===== src/rtl/ex_stage_if.sv =====
// ID/EX-to-EX/MEM bus for the execute stage: EX_* operands and controls in,
// MEM_* pipeline register contents and the front-end stall out.
interface ex_stage_if;
    logic [1:0]  EX_ctlwb;
    logic [2:0]  EX_ctlm;
    logic [3:0]  EX_ctlex;
    logic [31:0] EX_npc;
    logic [31:0] EX_rd1;
    logic [31:0] EX_rd2;
    logic [31:0] EX_imm;
    logic [4:0]  EX_rt;
    logic [4:0]  EX_rd;
    logic        ex_stall;
    logic [1:0]  MEM_ctlwb;
    logic [2:0]  MEM_ctlm;
    logic [31:0] MEM_btgt;
    logic        MEM_zero;
    logic [31:0] MEM_alu;
    logic [31:0] MEM_wdata;
    logic [4:0]  MEM_wreg;

    modport slave (
        input  EX_ctlwb, EX_ctlm, EX_ctlex, EX_npc, EX_rd1, EX_rd2, EX_imm, EX_rt, EX_rd,
        output ex_stall, MEM_ctlwb, MEM_ctlm, MEM_btgt, MEM_zero, MEM_alu, MEM_wdata, MEM_wreg
    );

    modport master (
        output EX_ctlwb, EX_ctlm, EX_ctlex, EX_npc, EX_rd1, EX_rd2, EX_imm, EX_rt, EX_rd,
        input  ex_stall, MEM_ctlwb, MEM_ctlm, MEM_btgt, MEM_zero, MEM_alu, MEM_wdata, MEM_wreg
    );
endinterface


===== src/rtl/ex_stage.sv =====
// MIPS execute stage with EX/MEM register. Define MULDIV_EN to include the
// iterative multu/divu unit with HI/LO; otherwise those functs retire as NOPs.
module ex_stage #(
    parameter logic [31:0] DIV0_LO = 32'hFFFF_FFFF
) (
    input  logic       clk,
    input  logic       rst,
    ex_stage_if.slave  bus
);

    logic [1:0]  aluop;
    logic [5:0]  funct;
    logic        r_type;
    logic        md_funct;
    logic        wb_kill;
    logic        stall;
    logic [31:0] op_b;
    logic [31:0] sum;
    logic [31:0] res;

    logic [1:0]  mem_ctlwb_q;
    logic [2:0]  mem_ctlm_q;
    logic [31:0] mem_btgt_q;
    logic        mem_zero_q;
    logic [31:0] mem_alu_q;
    logic [31:0] mem_wdata_q;
    logic [4:0]  mem_wreg_q;

    assign aluop    = bus.EX_ctlex[2:1];
    assign funct    = bus.EX_imm[5:0];
    assign r_type   = (aluop == 2'b10);
    assign md_funct = r_type && ((funct == 6'h19) || (funct == 6'h1B));
    assign op_b     = bus.EX_ctlex[0] ? bus.EX_imm : bus.EX_rd2;
    assign sum      = bus.EX_rd1 + op_b;

`ifdef MULDIV_EN
    localparam logic [1:0] ST_IDLE = 2'd0;
    localparam logic [1:0] ST_BUSY = 2'd1;
    localparam logic [1:0] ST_DONE = 2'd2;

    logic [1:0]  st_q, st_d;
    logic [4:0]  cnt_q, cnt_d;
    logic [63:0] p_q, p_d;
    logic [31:0] a_q, a_d;
    logic        isdiv_q, isdiv_d;
    logic [31:0] hi_q, hi_d;
    logic [31:0] lo_q, lo_d;

    logic [32:0] mul_sum;
    logic [63:0] mul_p;
    logic [32:0] div_sh;
    logic        div_ge;
    logic [31:0] div_r;
    logic [63:0] div_p;
    logic [63:0] step_p;

    // Multiply: {acc, multiplier} shifts right, adding the multiplicand into
    // the upper half on each 1 bit. Divide: {rem, quot} shifts left, restoring.
    assign mul_sum = {1'b0, p_q[63:32]} + (p_q[0] ? {1'b0, a_q} : 33'd0);
    assign mul_p   = {mul_sum, p_q[31:1]};
    assign div_sh  = {p_q[63:32], p_q[31]};
    assign div_ge  = (div_sh >= {1'b0, a_q});
    assign div_r   = div_ge ? (div_sh[31:0] - a_q) : div_sh[31:0];
    assign div_p   = {div_r, p_q[30:0], div_ge};
    assign step_p  = isdiv_q ? div_p : mul_p;

    always_comb begin
        st_d    = st_q;
        cnt_d   = cnt_q;
        p_d     = p_q;
        a_d     = a_q;
        isdiv_d = isdiv_q;
        hi_d    = hi_q;
        lo_d    = lo_q;
        case (st_q)
            ST_IDLE: begin
                if (md_funct) begin
                    p_d     = {32'd0, bus.EX_rd1};
                    a_d     = bus.EX_rd2;
                    isdiv_d = (funct == 6'h1B);
                    cnt_d   = 5'd0;
                    st_d    = ST_BUSY;
                end
            end
            ST_BUSY: begin
                p_d   = step_p;
                cnt_d = cnt_q + 5'd1;
                if (cnt_q == 5'd31) begin
                    hi_d = step_p[63:32];
                    lo_d = (isdiv_q && (a_q == 32'd0)) ? DIV0_LO : step_p[31:0];
                    st_d = ST_DONE;
                end
            end
            default: st_d = ST_IDLE;
        endcase
    end

    always_ff @(posedge clk or posedge rst) begin
        if (rst) begin
            st_q    <= ST_IDLE;
            cnt_q   <= 5'd0;
            p_q     <= 64'd0;
            a_q     <= 32'd0;
            isdiv_q <= 1'b0;
            hi_q    <= 32'd0;
            lo_q    <= 32'd0;
        end else begin
            st_q    <= st_d;
            cnt_q   <= cnt_d;
            p_q     <= p_d;
            a_q     <= a_d;
            isdiv_q <= isdiv_d;
            hi_q    <= hi_d;
            lo_q    <= lo_d;
        end
    end

    // Gated by rst so the stall drops the moment reset is applied.
    assign stall   = !rst && (((st_q == ST_IDLE) && md_funct) || (st_q == ST_BUSY));
    assign wb_kill = md_funct;
`else
    logic hilo_funct;

    assign hilo_funct = r_type && ((funct == 6'h10) || (funct == 6'h12));
    assign stall      = 1'b0;
    assign wb_kill    = md_funct || hilo_funct;
`endif

    always_comb begin
        res = sum;
        case (aluop)
            2'b01: res = bus.EX_rd1 - op_b;
            2'b10: begin
                case (funct)
                    6'h22: res = bus.EX_rd1 - op_b;
                    6'h24: res = bus.EX_rd1 & op_b;
                    6'h25: res = bus.EX_rd1 | op_b;
                    6'h2A: res = {31'd0, ($signed(bus.EX_rd1) < $signed(op_b))};
`ifdef MULDIV_EN
                    6'h10: res = hi_q;
                    6'h12: res = lo_q;
`endif
                    default: res = sum;
                endcase
            end
            default: res = sum;
        endcase
    end

    always_ff @(posedge clk or posedge rst) begin
        if (rst) begin
            mem_ctlwb_q <= 2'd0;
            mem_ctlm_q  <= 3'd0;
            mem_btgt_q  <= 32'd0;
            mem_zero_q  <= 1'b0;
            mem_alu_q   <= 32'd0;
            mem_wdata_q <= 32'd0;
            mem_wreg_q  <= 5'd0;
        end else begin
            mem_ctlwb_q <= stall ? 2'd0 : {bus.EX_ctlwb[1] & ~wb_kill, bus.EX_ctlwb[0]};
            mem_ctlm_q  <= stall ? 3'd0 : bus.EX_ctlm;
            mem_btgt_q  <= bus.EX_npc + {bus.EX_imm[29:0], 2'b00};
            mem_zero_q  <= (res == 32'd0);
            mem_alu_q   <= res;
            mem_wdata_q <= bus.EX_rd2;
            mem_wreg_q  <= bus.EX_ctlex[3] ? bus.EX_rd : bus.EX_rt;
        end
    end

    assign bus.ex_stall  = stall;
    assign bus.MEM_ctlwb = mem_ctlwb_q;
    assign bus.MEM_ctlm  = mem_ctlm_q;
    assign bus.MEM_btgt  = mem_btgt_q;
    assign bus.MEM_zero  = mem_zero_q;
    assign bus.MEM_alu   = mem_alu_q;
    assign bus.MEM_wdata = mem_wdata_q;
    assign bus.MEM_wreg  = mem_wreg_q;

endmodule


===== src/flat_wrapper.sv =====
// flat-port wrapper written by rule: the top's interface ports become plain ports
module ex_stage_flat 
#(
    parameter logic [31:0] DIV0_LO = 32'hFFFF_FFFF
)
  (clk, rst, bus_EX_ctlwb, bus_EX_ctlm, bus_EX_ctlex, bus_EX_npc, bus_EX_rd1, bus_EX_rd2, bus_EX_imm, bus_EX_rt, bus_EX_rd, bus_ex_stall, bus_MEM_ctlwb, bus_MEM_ctlm, bus_MEM_btgt, bus_MEM_zero, bus_MEM_alu, bus_MEM_wdata, bus_MEM_wreg);
  ex_stage_if bus_i ();
  input  logic clk;
  input  logic rst;
  input wire logic [$bits(bus_i.EX_ctlwb)-1:0] bus_EX_ctlwb;
  input wire logic [$bits(bus_i.EX_ctlm)-1:0] bus_EX_ctlm;
  input wire logic [$bits(bus_i.EX_ctlex)-1:0] bus_EX_ctlex;
  input wire logic [$bits(bus_i.EX_npc)-1:0] bus_EX_npc;
  input wire logic [$bits(bus_i.EX_rd1)-1:0] bus_EX_rd1;
  input wire logic [$bits(bus_i.EX_rd2)-1:0] bus_EX_rd2;
  input wire logic [$bits(bus_i.EX_imm)-1:0] bus_EX_imm;
  input wire logic [$bits(bus_i.EX_rt)-1:0] bus_EX_rt;
  input wire logic [$bits(bus_i.EX_rd)-1:0] bus_EX_rd;
  output wire logic [$bits(bus_i.ex_stall)-1:0] bus_ex_stall;
  output wire logic [$bits(bus_i.MEM_ctlwb)-1:0] bus_MEM_ctlwb;
  output wire logic [$bits(bus_i.MEM_ctlm)-1:0] bus_MEM_ctlm;
  output wire logic [$bits(bus_i.MEM_btgt)-1:0] bus_MEM_btgt;
  output wire logic [$bits(bus_i.MEM_zero)-1:0] bus_MEM_zero;
  output wire logic [$bits(bus_i.MEM_alu)-1:0] bus_MEM_alu;
  output wire logic [$bits(bus_i.MEM_wdata)-1:0] bus_MEM_wdata;
  output wire logic [$bits(bus_i.MEM_wreg)-1:0] bus_MEM_wreg;
  assign bus_i.EX_ctlwb = bus_EX_ctlwb;
  assign bus_i.EX_ctlm = bus_EX_ctlm;
  assign bus_i.EX_ctlex = bus_EX_ctlex;
  assign bus_i.EX_npc = bus_EX_npc;
  assign bus_i.EX_rd1 = bus_EX_rd1;
  assign bus_i.EX_rd2 = bus_EX_rd2;
  assign bus_i.EX_imm = bus_EX_imm;
  assign bus_i.EX_rt = bus_EX_rt;
  assign bus_i.EX_rd = bus_EX_rd;
  assign bus_ex_stall = bus_i.ex_stall;
  assign bus_MEM_ctlwb = bus_i.MEM_ctlwb;
  assign bus_MEM_ctlm = bus_i.MEM_ctlm;
  assign bus_MEM_btgt = bus_i.MEM_btgt;
  assign bus_MEM_zero = bus_i.MEM_zero;
  assign bus_MEM_alu = bus_i.MEM_alu;
  assign bus_MEM_wdata = bus_i.MEM_wdata;
  assign bus_MEM_wreg = bus_i.MEM_wreg;
  ex_stage #(.DIV0_LO(DIV0_LO)) u_core (.clk(clk), .rst(rst), .bus(bus_i));
endmodule

===== config.mk =====
export PLATFORM = ihp-sg13g2
export DESIGN_NAME = ex_stage_flat
export DESIGN_NICKNAME = d
export VERILOG_FILES = /design/src/rtl/ex_stage_if.sv /design/src/rtl/ex_stage.sv /design/src/flat_wrapper.sv
export SDC_FILE = /design/constraint.sdc
export NUM_CORES = 1
export LEC_CHECK = 0
export BUFFER_PORTS_ARGS = -buffer_cell sg13g2_buf_1
export CELL_PAD_IN_SITES_DETAIL_PLACEMENT = 1
export CELL_PAD_IN_SITES_GLOBAL_PLACEMENT = 1
export CORE_MARGIN = 22
export CORE_UTILIZATION = 42
export DETAILED_ROUTE_END_ITERATION = 7
export PLACE_DENSITY = 0.86
export SYNTH_ARGS = -nofsm -noshare
export SYNTH_HDL_FRONTEND = slang
export SYNTH_SLANG_ARGS = --single-unit

===== constraint.sdc =====
create_clock -name clk -period 4.4 [get_ports clk]
set_input_delay 0.44 -clock clk [delete_from_list [all_inputs] [get_ports clk]]
set_output_delay 0.44 -clock clk [all_outputs]
set_load 0.005 [all_outputs]

==> metrics.yaml, run 1 <==
route:
  viasPerCell: 6.52
  wl_per_cell_um: 31.7
  antenna_left: 0
  drc_errors: 0
  drtIter0Drc: 591
  vias: 9643
  drt-pass1-iter-count: 4
  routed_wl_um: 46800
worst_setup_path:
  crit_fanout: 8
  cp.required_ns: 4.56
  worst_setup_path_end_kind: "flip-flop"
  worst-path-buf-inv: 1
  slowest_delay_ns: 0.44
  slowest_stage: "a221oi_1"
  cp_top_family: "compound AO/OA/AOI/OAI gates"
  critPathKind: "in -> reg"
  worstPathCellList: "buf_1, mux2_1, a21oi_1, o21ai_1, a221oi_1, o21ai_1, a21oi_2, a221oi_1, a221oi_1, o21ai_1, nand3_1, a221oi_1, nand3_1, nand4_1, a21oi_1, o21ai_1, nand4_1, nor3_2"
  startpoint_type: "input port"
  worst_ep_arrival_time_ns: 4.17
sta:
  worst_pin_slew_ns: 0.532
  finalCritPeriodShare_pct: 91.1
  drv_fanout: 1
  max_clock_freq_mhz: 250
  final-max-slew-violation-count: 0
  fin_setup_tns_ns: 0
  hold_viol: 0
  setup_viol_count_final: 0
  finalCriticalPeriod_ns: 4.01
  rsz0062_at_grt: "false"
  max-slew-margin-rel_pct: 78.8
  hold_slack_ns: 0.218
clock_network:
  cts_buffer_depth: 2
  cts_setup_buffers: 0
  cts.sinks: 107
  htree_levels: 4
  cts_tree: "done"
  clk_pin_slew_ns: 0.03
  cts-buffers-inserted: 17
  cts_hold_buf: 0
  root_buffer: "buf_8"
  cts.repair.resized: 0
global_routing:
  first_global_vias: 9816
  grt_pass1_wl_um: 69800
  grt_max_degree: 17
  grtUsageTotal_pct: 10.3
  grt_antenna_before_repair: 0
  grt_overflow: 0
pwr:
  power.static_leakage_uw: 1.20
  max-vdd-ir-drop_mv: 3.97
  power_density_nw_per_um2: 167
run_status:
  violations: "fanout limit"
  status: "finished, violations left"
synthesis:
  synth_fp_nets: 1397
  yosys.area.top_type: "dfrbpq_1"
  synth_cell_types: 34
  synth_area_per_cell_um2: 13.2
  yosys_warnings: 1
  yosysSeqAreaShare_pct: 31.8
  syn_area_um2: 16500
  syn_inst: 1248
  yosys.area.top_type_share_pct: 31.8
  ys_top_cells_by_area: "dfrbpq_1, xnor2_1, o21ai_1, nand2_1, buf_1"
  synth_seq_cells: 107
floorplanning:
  fp.dieH_um: 242
  dieArea_um2: 58600
  coreArea_um2: 38900
  start_util_pct: 42.4
  io_pins: 257
  rows: 52
  die_w_um: 242
  taps: 0
final_layout:
  final_core_util_pct: 48.1
  drive_above_1_share_pct: 1.62
  nFillCells: 2890
  nets: 1624
  final_common_cell: "buf_1"
  area_growth_pct: 13.4
  antenna_cells: 0
  regArea_um2: 5240
  multiInputGateArea_um2: 9970
  layout_common_cells: "buf_1, o21ai_1, nand2_1"
place:
  place.gp.congestion: 0.577
  hpwl_um: 39100
  port-buffer-count: 255
job:
  cap_violations: 0
min_path:
  hold_class: "in -> reg"
[logic make-up (layout without fill, tap and decap cells)]
logic type,Yosys count,count (layout),synth area share [%]
XOR/XNOR,122,122,10.7
AO/OA/AOI/OAI,325,325,20.5
flip-flops,107,107,31.8
multiplexers,30,30,3.30
other,1,1,0.0440
buffers and inverters,175,405,7.64
AND/OR/NAND/NOR,488,488,26.0
[where the power goes]
| group | internal, uW | switching [uW] |
|---|---|---|
| clock | 548 | 307 |
| sequential | 1480 | 21.1 |
| combinational | 296 | 464 |
[flip-flops by register name, summed over array words and instances (netlist names)]
name                  count
u_core.bus.MEM_alu       32
u_core.bus.MEM_btgt      32
u_core.bus.MEM_wdata     32
u_core.bus.MEM_wreg       5
u_core.bus.MEM_ctlm       3
u_core.bus.MEM_ctlwb      2
u_core.bus.MEM_zero       1
[stage by stage]
| stage | cells | power (uW) | setup slack, ns | area [um^2] |
|---|---|---|---|---|
| after floorplan | 1248 | 2000 | 1.08 | 16500 |
| after global placement | 1456 | 2240 | 0.375 | 17900 |
| after detailed placement | 1456 | 2260 | 0.207 | 17900 |
| after CTS | 1478 | 3130 | 0.517 | 18700 |
| after global routing | 1478 | 3250 | 0.0789 | 18700 |
| final | 1478 | 3110 | 0.393 | 18700 |
[cell type report]
| cell class | count | share of cell area, % |
|---|---|---|
| clock inverter | 5 | 0.146 |
| inverter | 61 | 1.78 |
| multi-input combinational | 965 | 53.4 |
| sequential | 107 | 28.1 |
| clock buffer | 17 | 4.01 |
| timing repair buffer | 322 | 12.6 |
| tie | 1 | 0.0388 |
[cells in the mapped netlist, drive strengths merged]
cell type,n
a21oi,75
buf,114
mux2,30
a22oi,41
nand3,42
nor2b,19
dfrbpq,107
and2,37
inv,61
nor3,34
or4,10
and4,3
nor2,94
o21ai,132
a21o,44
or2,24
nand3b,6
nor4,10
nand2,129
tielo,1
nand2b,29
nand4,27
a221oi,33
or3,8
xor2,32
and3,16
xnor2,90
[final timing paths]
kind / start / endpoint / slack (ns) / depth (start not counted)
min in group asynchronous: rst / u_core.bus.MEM_wreg[2]$_DFF_PP0_ / 0.47 / 2
max in group asynchronous: rst / u_core.bus.MEM_btgt[29]$_DFF_PP0_ / 2.88 / 6
min: bus_EX_ctlwb[0] / u_core.bus.MEM_ctlwb[0]$_DFF_PP0_ / 0.22 / 1
max: bus_EX_ctlex[0] / u_core.bus.MEM_zero$_DFF_PP0_ / 0.39 / 18
[metal layers]
layer	global-route usage, %	part of all wire [%]	routed length (um)
Metal3	16.5	45	21100
Metal5	0	0.026	12
Metal4	0.0224	3.7	1740
Metal2	25.8	51	24000
Power figures use the tool's default switching activity.
==> run 2: changes to the inputs <==
--- a/config.mk
+++ b/config.mk
@@ -6,6 +6,7 @@
 export NUM_CORES = 1
 export LEC_CHECK = 0
 export BUFFER_PORTS_ARGS = -buffer_cell sg13g2_buf_1
+export CAP_MARGIN = 25
 export CELL_PAD_IN_SITES_DETAIL_PLACEMENT = 1
 export CELL_PAD_IN_SITES_GLOBAL_PLACEMENT = 1
 export CORE_MARGIN = 22
==> constraint.sdc (replaced) <==
create_clock -name clk -period 4.4 [get_ports clk]
set_input_delay 0 -clock clk [delete_from_list [all_inputs] [get_ports clk]]
set_output_delay 0 -clock clk [all_outputs]
set_load 0.005 [all_outputs]
==> run 2 against run 1 <==
Combinational power grew 11%. Non-clock buffer count increased by 105. Clock power barely moved. Core utilization rose by 4.4 points. Fmax up 1.3%. Worst setup slack improved by 0.050 ns. Power increased by 2.9%. Critical path type unchanged. Via count up 5.1%. Wire length up 8.5%. Highest routed layer unchanged. Clock-buffer cell count unchanged. The run still ends with fanout limit unresolved. Worst hold slack lost 0.19 ns. Final cell count up 7.1%.
==> metrics.yaml, run 2 (same netlist as run 1, synthesis figures left out) <==
run_status:
  status: "finished, violations left"  # unchanged
  violations: "fanout limit"  # unchanged
job:
  cap_violations: 0  # unchanged
global_routing:
  grt_max_degree: 17  # unchanged
  grt_antenna_before_repair: 0  # unchanged
  grt_overflow: 0  # unchanged
  grtUsageTotal_pct: 11.2  # was 10.3%
  first_global_vias: 10204  # was 9816
  grt_pass1_wl_um: 75500  # was 69800 um
route:
  antenna_left: 0  # unchanged
  drt-metal2-wl_um: 26600  # was 24000 um
  wl_metal4_um: 2130  # was 1740 um
  route.metal3.wl_um: 22000  # was 21100 um
  drc_errors: 0  # unchanged
  wl_per_cell_um: 32.1  # was 31.7 um
  routed_wl_um: 50800  # was 46800 um
  viasPerCell: 6.40  # was 6.52
  drtIter0Drc: 577  # was 591
  drt-pass1-iter-count: 4  # unchanged
  vias: 10131  # was 9643
pwr:
  power.static_leakage_uw: 1.11  # was 1.20 uW
  internal-power_uw: 2390  # was 2320 uW
  max-vdd-ir-drop_mv: 3.33  # was 3.97 mV
  power_density_nw_per_um2: 157  # was 167 nW/um^2
  p_sw_share_pct: 25.5  # about the same
  power.switching_uw: 817  # was 793 uW
  pwr-share-seq_pct: 46.9  # was 48.1%
  comb_power_share_pct: 26.3  # was 24.4%
  clock_power_share_pct: 26.8  # was 27.5%
final_layout:
  layout_common_cells: "buf_1, o21ai_1, nand2_1"  # unchanged
  final_common_cell: "buf_1"  # unchanged
  drive_above_1_share_pct: 1.52  # was 1.62%
  final_cells: 1583  # was 1478
  antenna_cells: 0  # unchanged
  final_area_um2: 20400  # was 18700 um^2
  area_growth_pct: 23.8  # was 13.4%
  nets: 1729  # was 1624
clock_network:
  cts-buffers-inserted: 17  # unchanged
  root_buffer: "buf_8"  # unchanged
  htree_levels: 4  # unchanged
  cts_tree: "done"  # unchanged
  cts.sinks: 107  # unchanged
  cts_buffer_depth: 2  # unchanged
  cts.repair.resized: 0  # unchanged
  cts_setup_buffers: 0  # unchanged
  clk_pin_slew_ns: 0.03  # about the same
sta:
  worst_pin_slew_ns: 0.590  # was 0.532 ns
  max_clock_freq_mhz: 253  # was 250 MHz
  setup_viol_count_final: 0  # unchanged
  max-slew-margin-rel_pct: 76.5  # was 78.8%
  hold_slack_ns: 0.0287  # was 0.218 ns
  finalWorstSetupSlack_ns: 0.443  # was 0.393 ns
  fin_setup_tns_ns: 0  # unchanged
  finalCritPeriodShare_pct: 89.9  # was 91.1%
  hold_viol: 0  # unchanged
  final-max-slew-violation-count: 0  # unchanged
  drv_fanout: 1  # unchanged
  finalCriticalPeriod_ns: 3.96  # was 4.01 ns
  rsz0062_at_grt: "false"  # unchanged
min_path:
  hold_start: "bus_EX_imm[27]"  # was bus_EX_ctlwb[0]
  hold_class: "in -> reg"  # unchanged
  hold_depth: 4  # was 1
  hold_path_end: "u_core.bus.MEM_btgt[30]$_DFF_PP0_"  # was u_core.bus.MEM_ctlwb[0]$_DFF_PP0_
floorplanning:
  fp.dieH_um: 242  # unchanged
  io_pins: 257  # unchanged
  start_util_pct: 42.4  # unchanged
  die_w_um: 242  # unchanged
  dieArea_um2: 58600  # unchanged
  rows: 52  # unchanged
  coreArea_um2: 38900  # unchanged
  taps: 0  # unchanged
worst_setup_path:
  crit_fanout: 6  # was 8
  worst_setup_path_end_kind: "flip-flop"  # unchanged
  cp-startpoint: "bus_EX_npc[3]"  # was bus_EX_ctlex[0]
  cp.required_ns: 4.60  # was 4.56 ns
  critPathKind: "in -> reg"  # unchanged
  startpoint_type: "input port"  # unchanged
  worst_ep_arrival_time_ns: 4.16  # was 4.17 ns
place:
  dp_slack_ns: 0.456  # was 0.207 ns
  place.gp.congestion: 0.567  # was 0.577
  hpwl_um: 39100  # about the same
  dpl.cell_count: 1455  # was 1456
  post_dp_cell_area_um2: 17900  # about the same
  port-buffer-count: 255  # unchanged
## run 2: cell count changes in the layout (fill, tap and decap cells not counted), sizes merged
cell         previous run  this run
buf                   339       338
dlygate4sd3             0       106
## run 2: worst max path at each step
stage / endpoint / slack (ns) / cells past startpoint
detailed placement: u_core.bus.MEM_zero$_DFF_PP0_ / 0.46 / 23
global placement: u_core.bus.MEM_zero$_DFF_PP0_ / 0.66 / 22
finish: u_core.bus.MEM_btgt[31]$_DFF_PP0_ / 0.44 / 20
CTS: u_core.bus.MEM_btgt[31]$_DFF_PP0_ / 0.53 / 20
floorplan: u_core.bus.MEM_zero$_DFF_PP0_ / 1.52 / 21
global route: u_core.bus.MEM_btgt[31]$_DFF_PP0_ / 0.18 / 20
## run 2: per-layer routing
metal / part of all wire, % / up-vias / GRT usage, %
Metal2: 52 / 4791 / 28.8
Metal3: 43 / 284 / 17.0
Metal5: 0.026 / - / 0
Metal4: 4.2 / 4 / 0.396
Metal1: - / 5052 / -
## run 2: repair_timing
action	4_1_cts	5_1_grt
setup endpoints to repair	0	0
hold endpoints to repair	79	2
hold buffers	104	2
## run 2: layout make-up
class / instances / area [um^2]
clock buffer: 17 / 749
clock inverter: 5 / 27.2
fill: 2823 / 18500
inverter: 61 / 332
multi-input combinational: 965 / 9970
sequential: 107 / 5240
tie: 1 / 7.26
timing repair buffer: 427 / 4070
## run 2: worst max-delay path, cell delays in order
cell and delay (ns):
dlygate4sd3_1 0.34, buf_1 0.10, a22oi_1 0.13, o21ai_1 0.24, a22oi_1 0.19, or4_1 0.27
a22oi_1 0.30, a21o_1 0.29, a221oi_1 0.15, nor4_1 0.31, nand2_1 0.14, a22oi_1 0.14
nand3b_1 0.10, a21o_1 0.16, a22oi_1 0.10, nor3_1 0.28, nor4_1 0.13, nor4_1 0.25
xnor2_1 0.14, dlygate4sd3_1 0.38
## run 2: power by group through the flow
| stage | clock [uW] | combinational, uW | sequential, uW |
|---|---|---|---|
| final | 859 | 842 | 1500 |
| after global routing | 912 | 928 | 1510 |
| after CTS | 870 | 834 | 1500 |
| after detailed placement | 0 | 755 | 1510 |
| after global placement | 0 | 731 | 1500 |
| after floorplan | 0 | 484 | 1520 |
## run 2: stage by stage
stage          power (uW)  utilization, %
2_1_floorplan        2000               -
3_3_place_gp         2240            46.0
3_5_place_dp         2260            46.0
4_1_cts              3200            52.4
5_1_grt              3350            52.5
6_report             3200            52.5
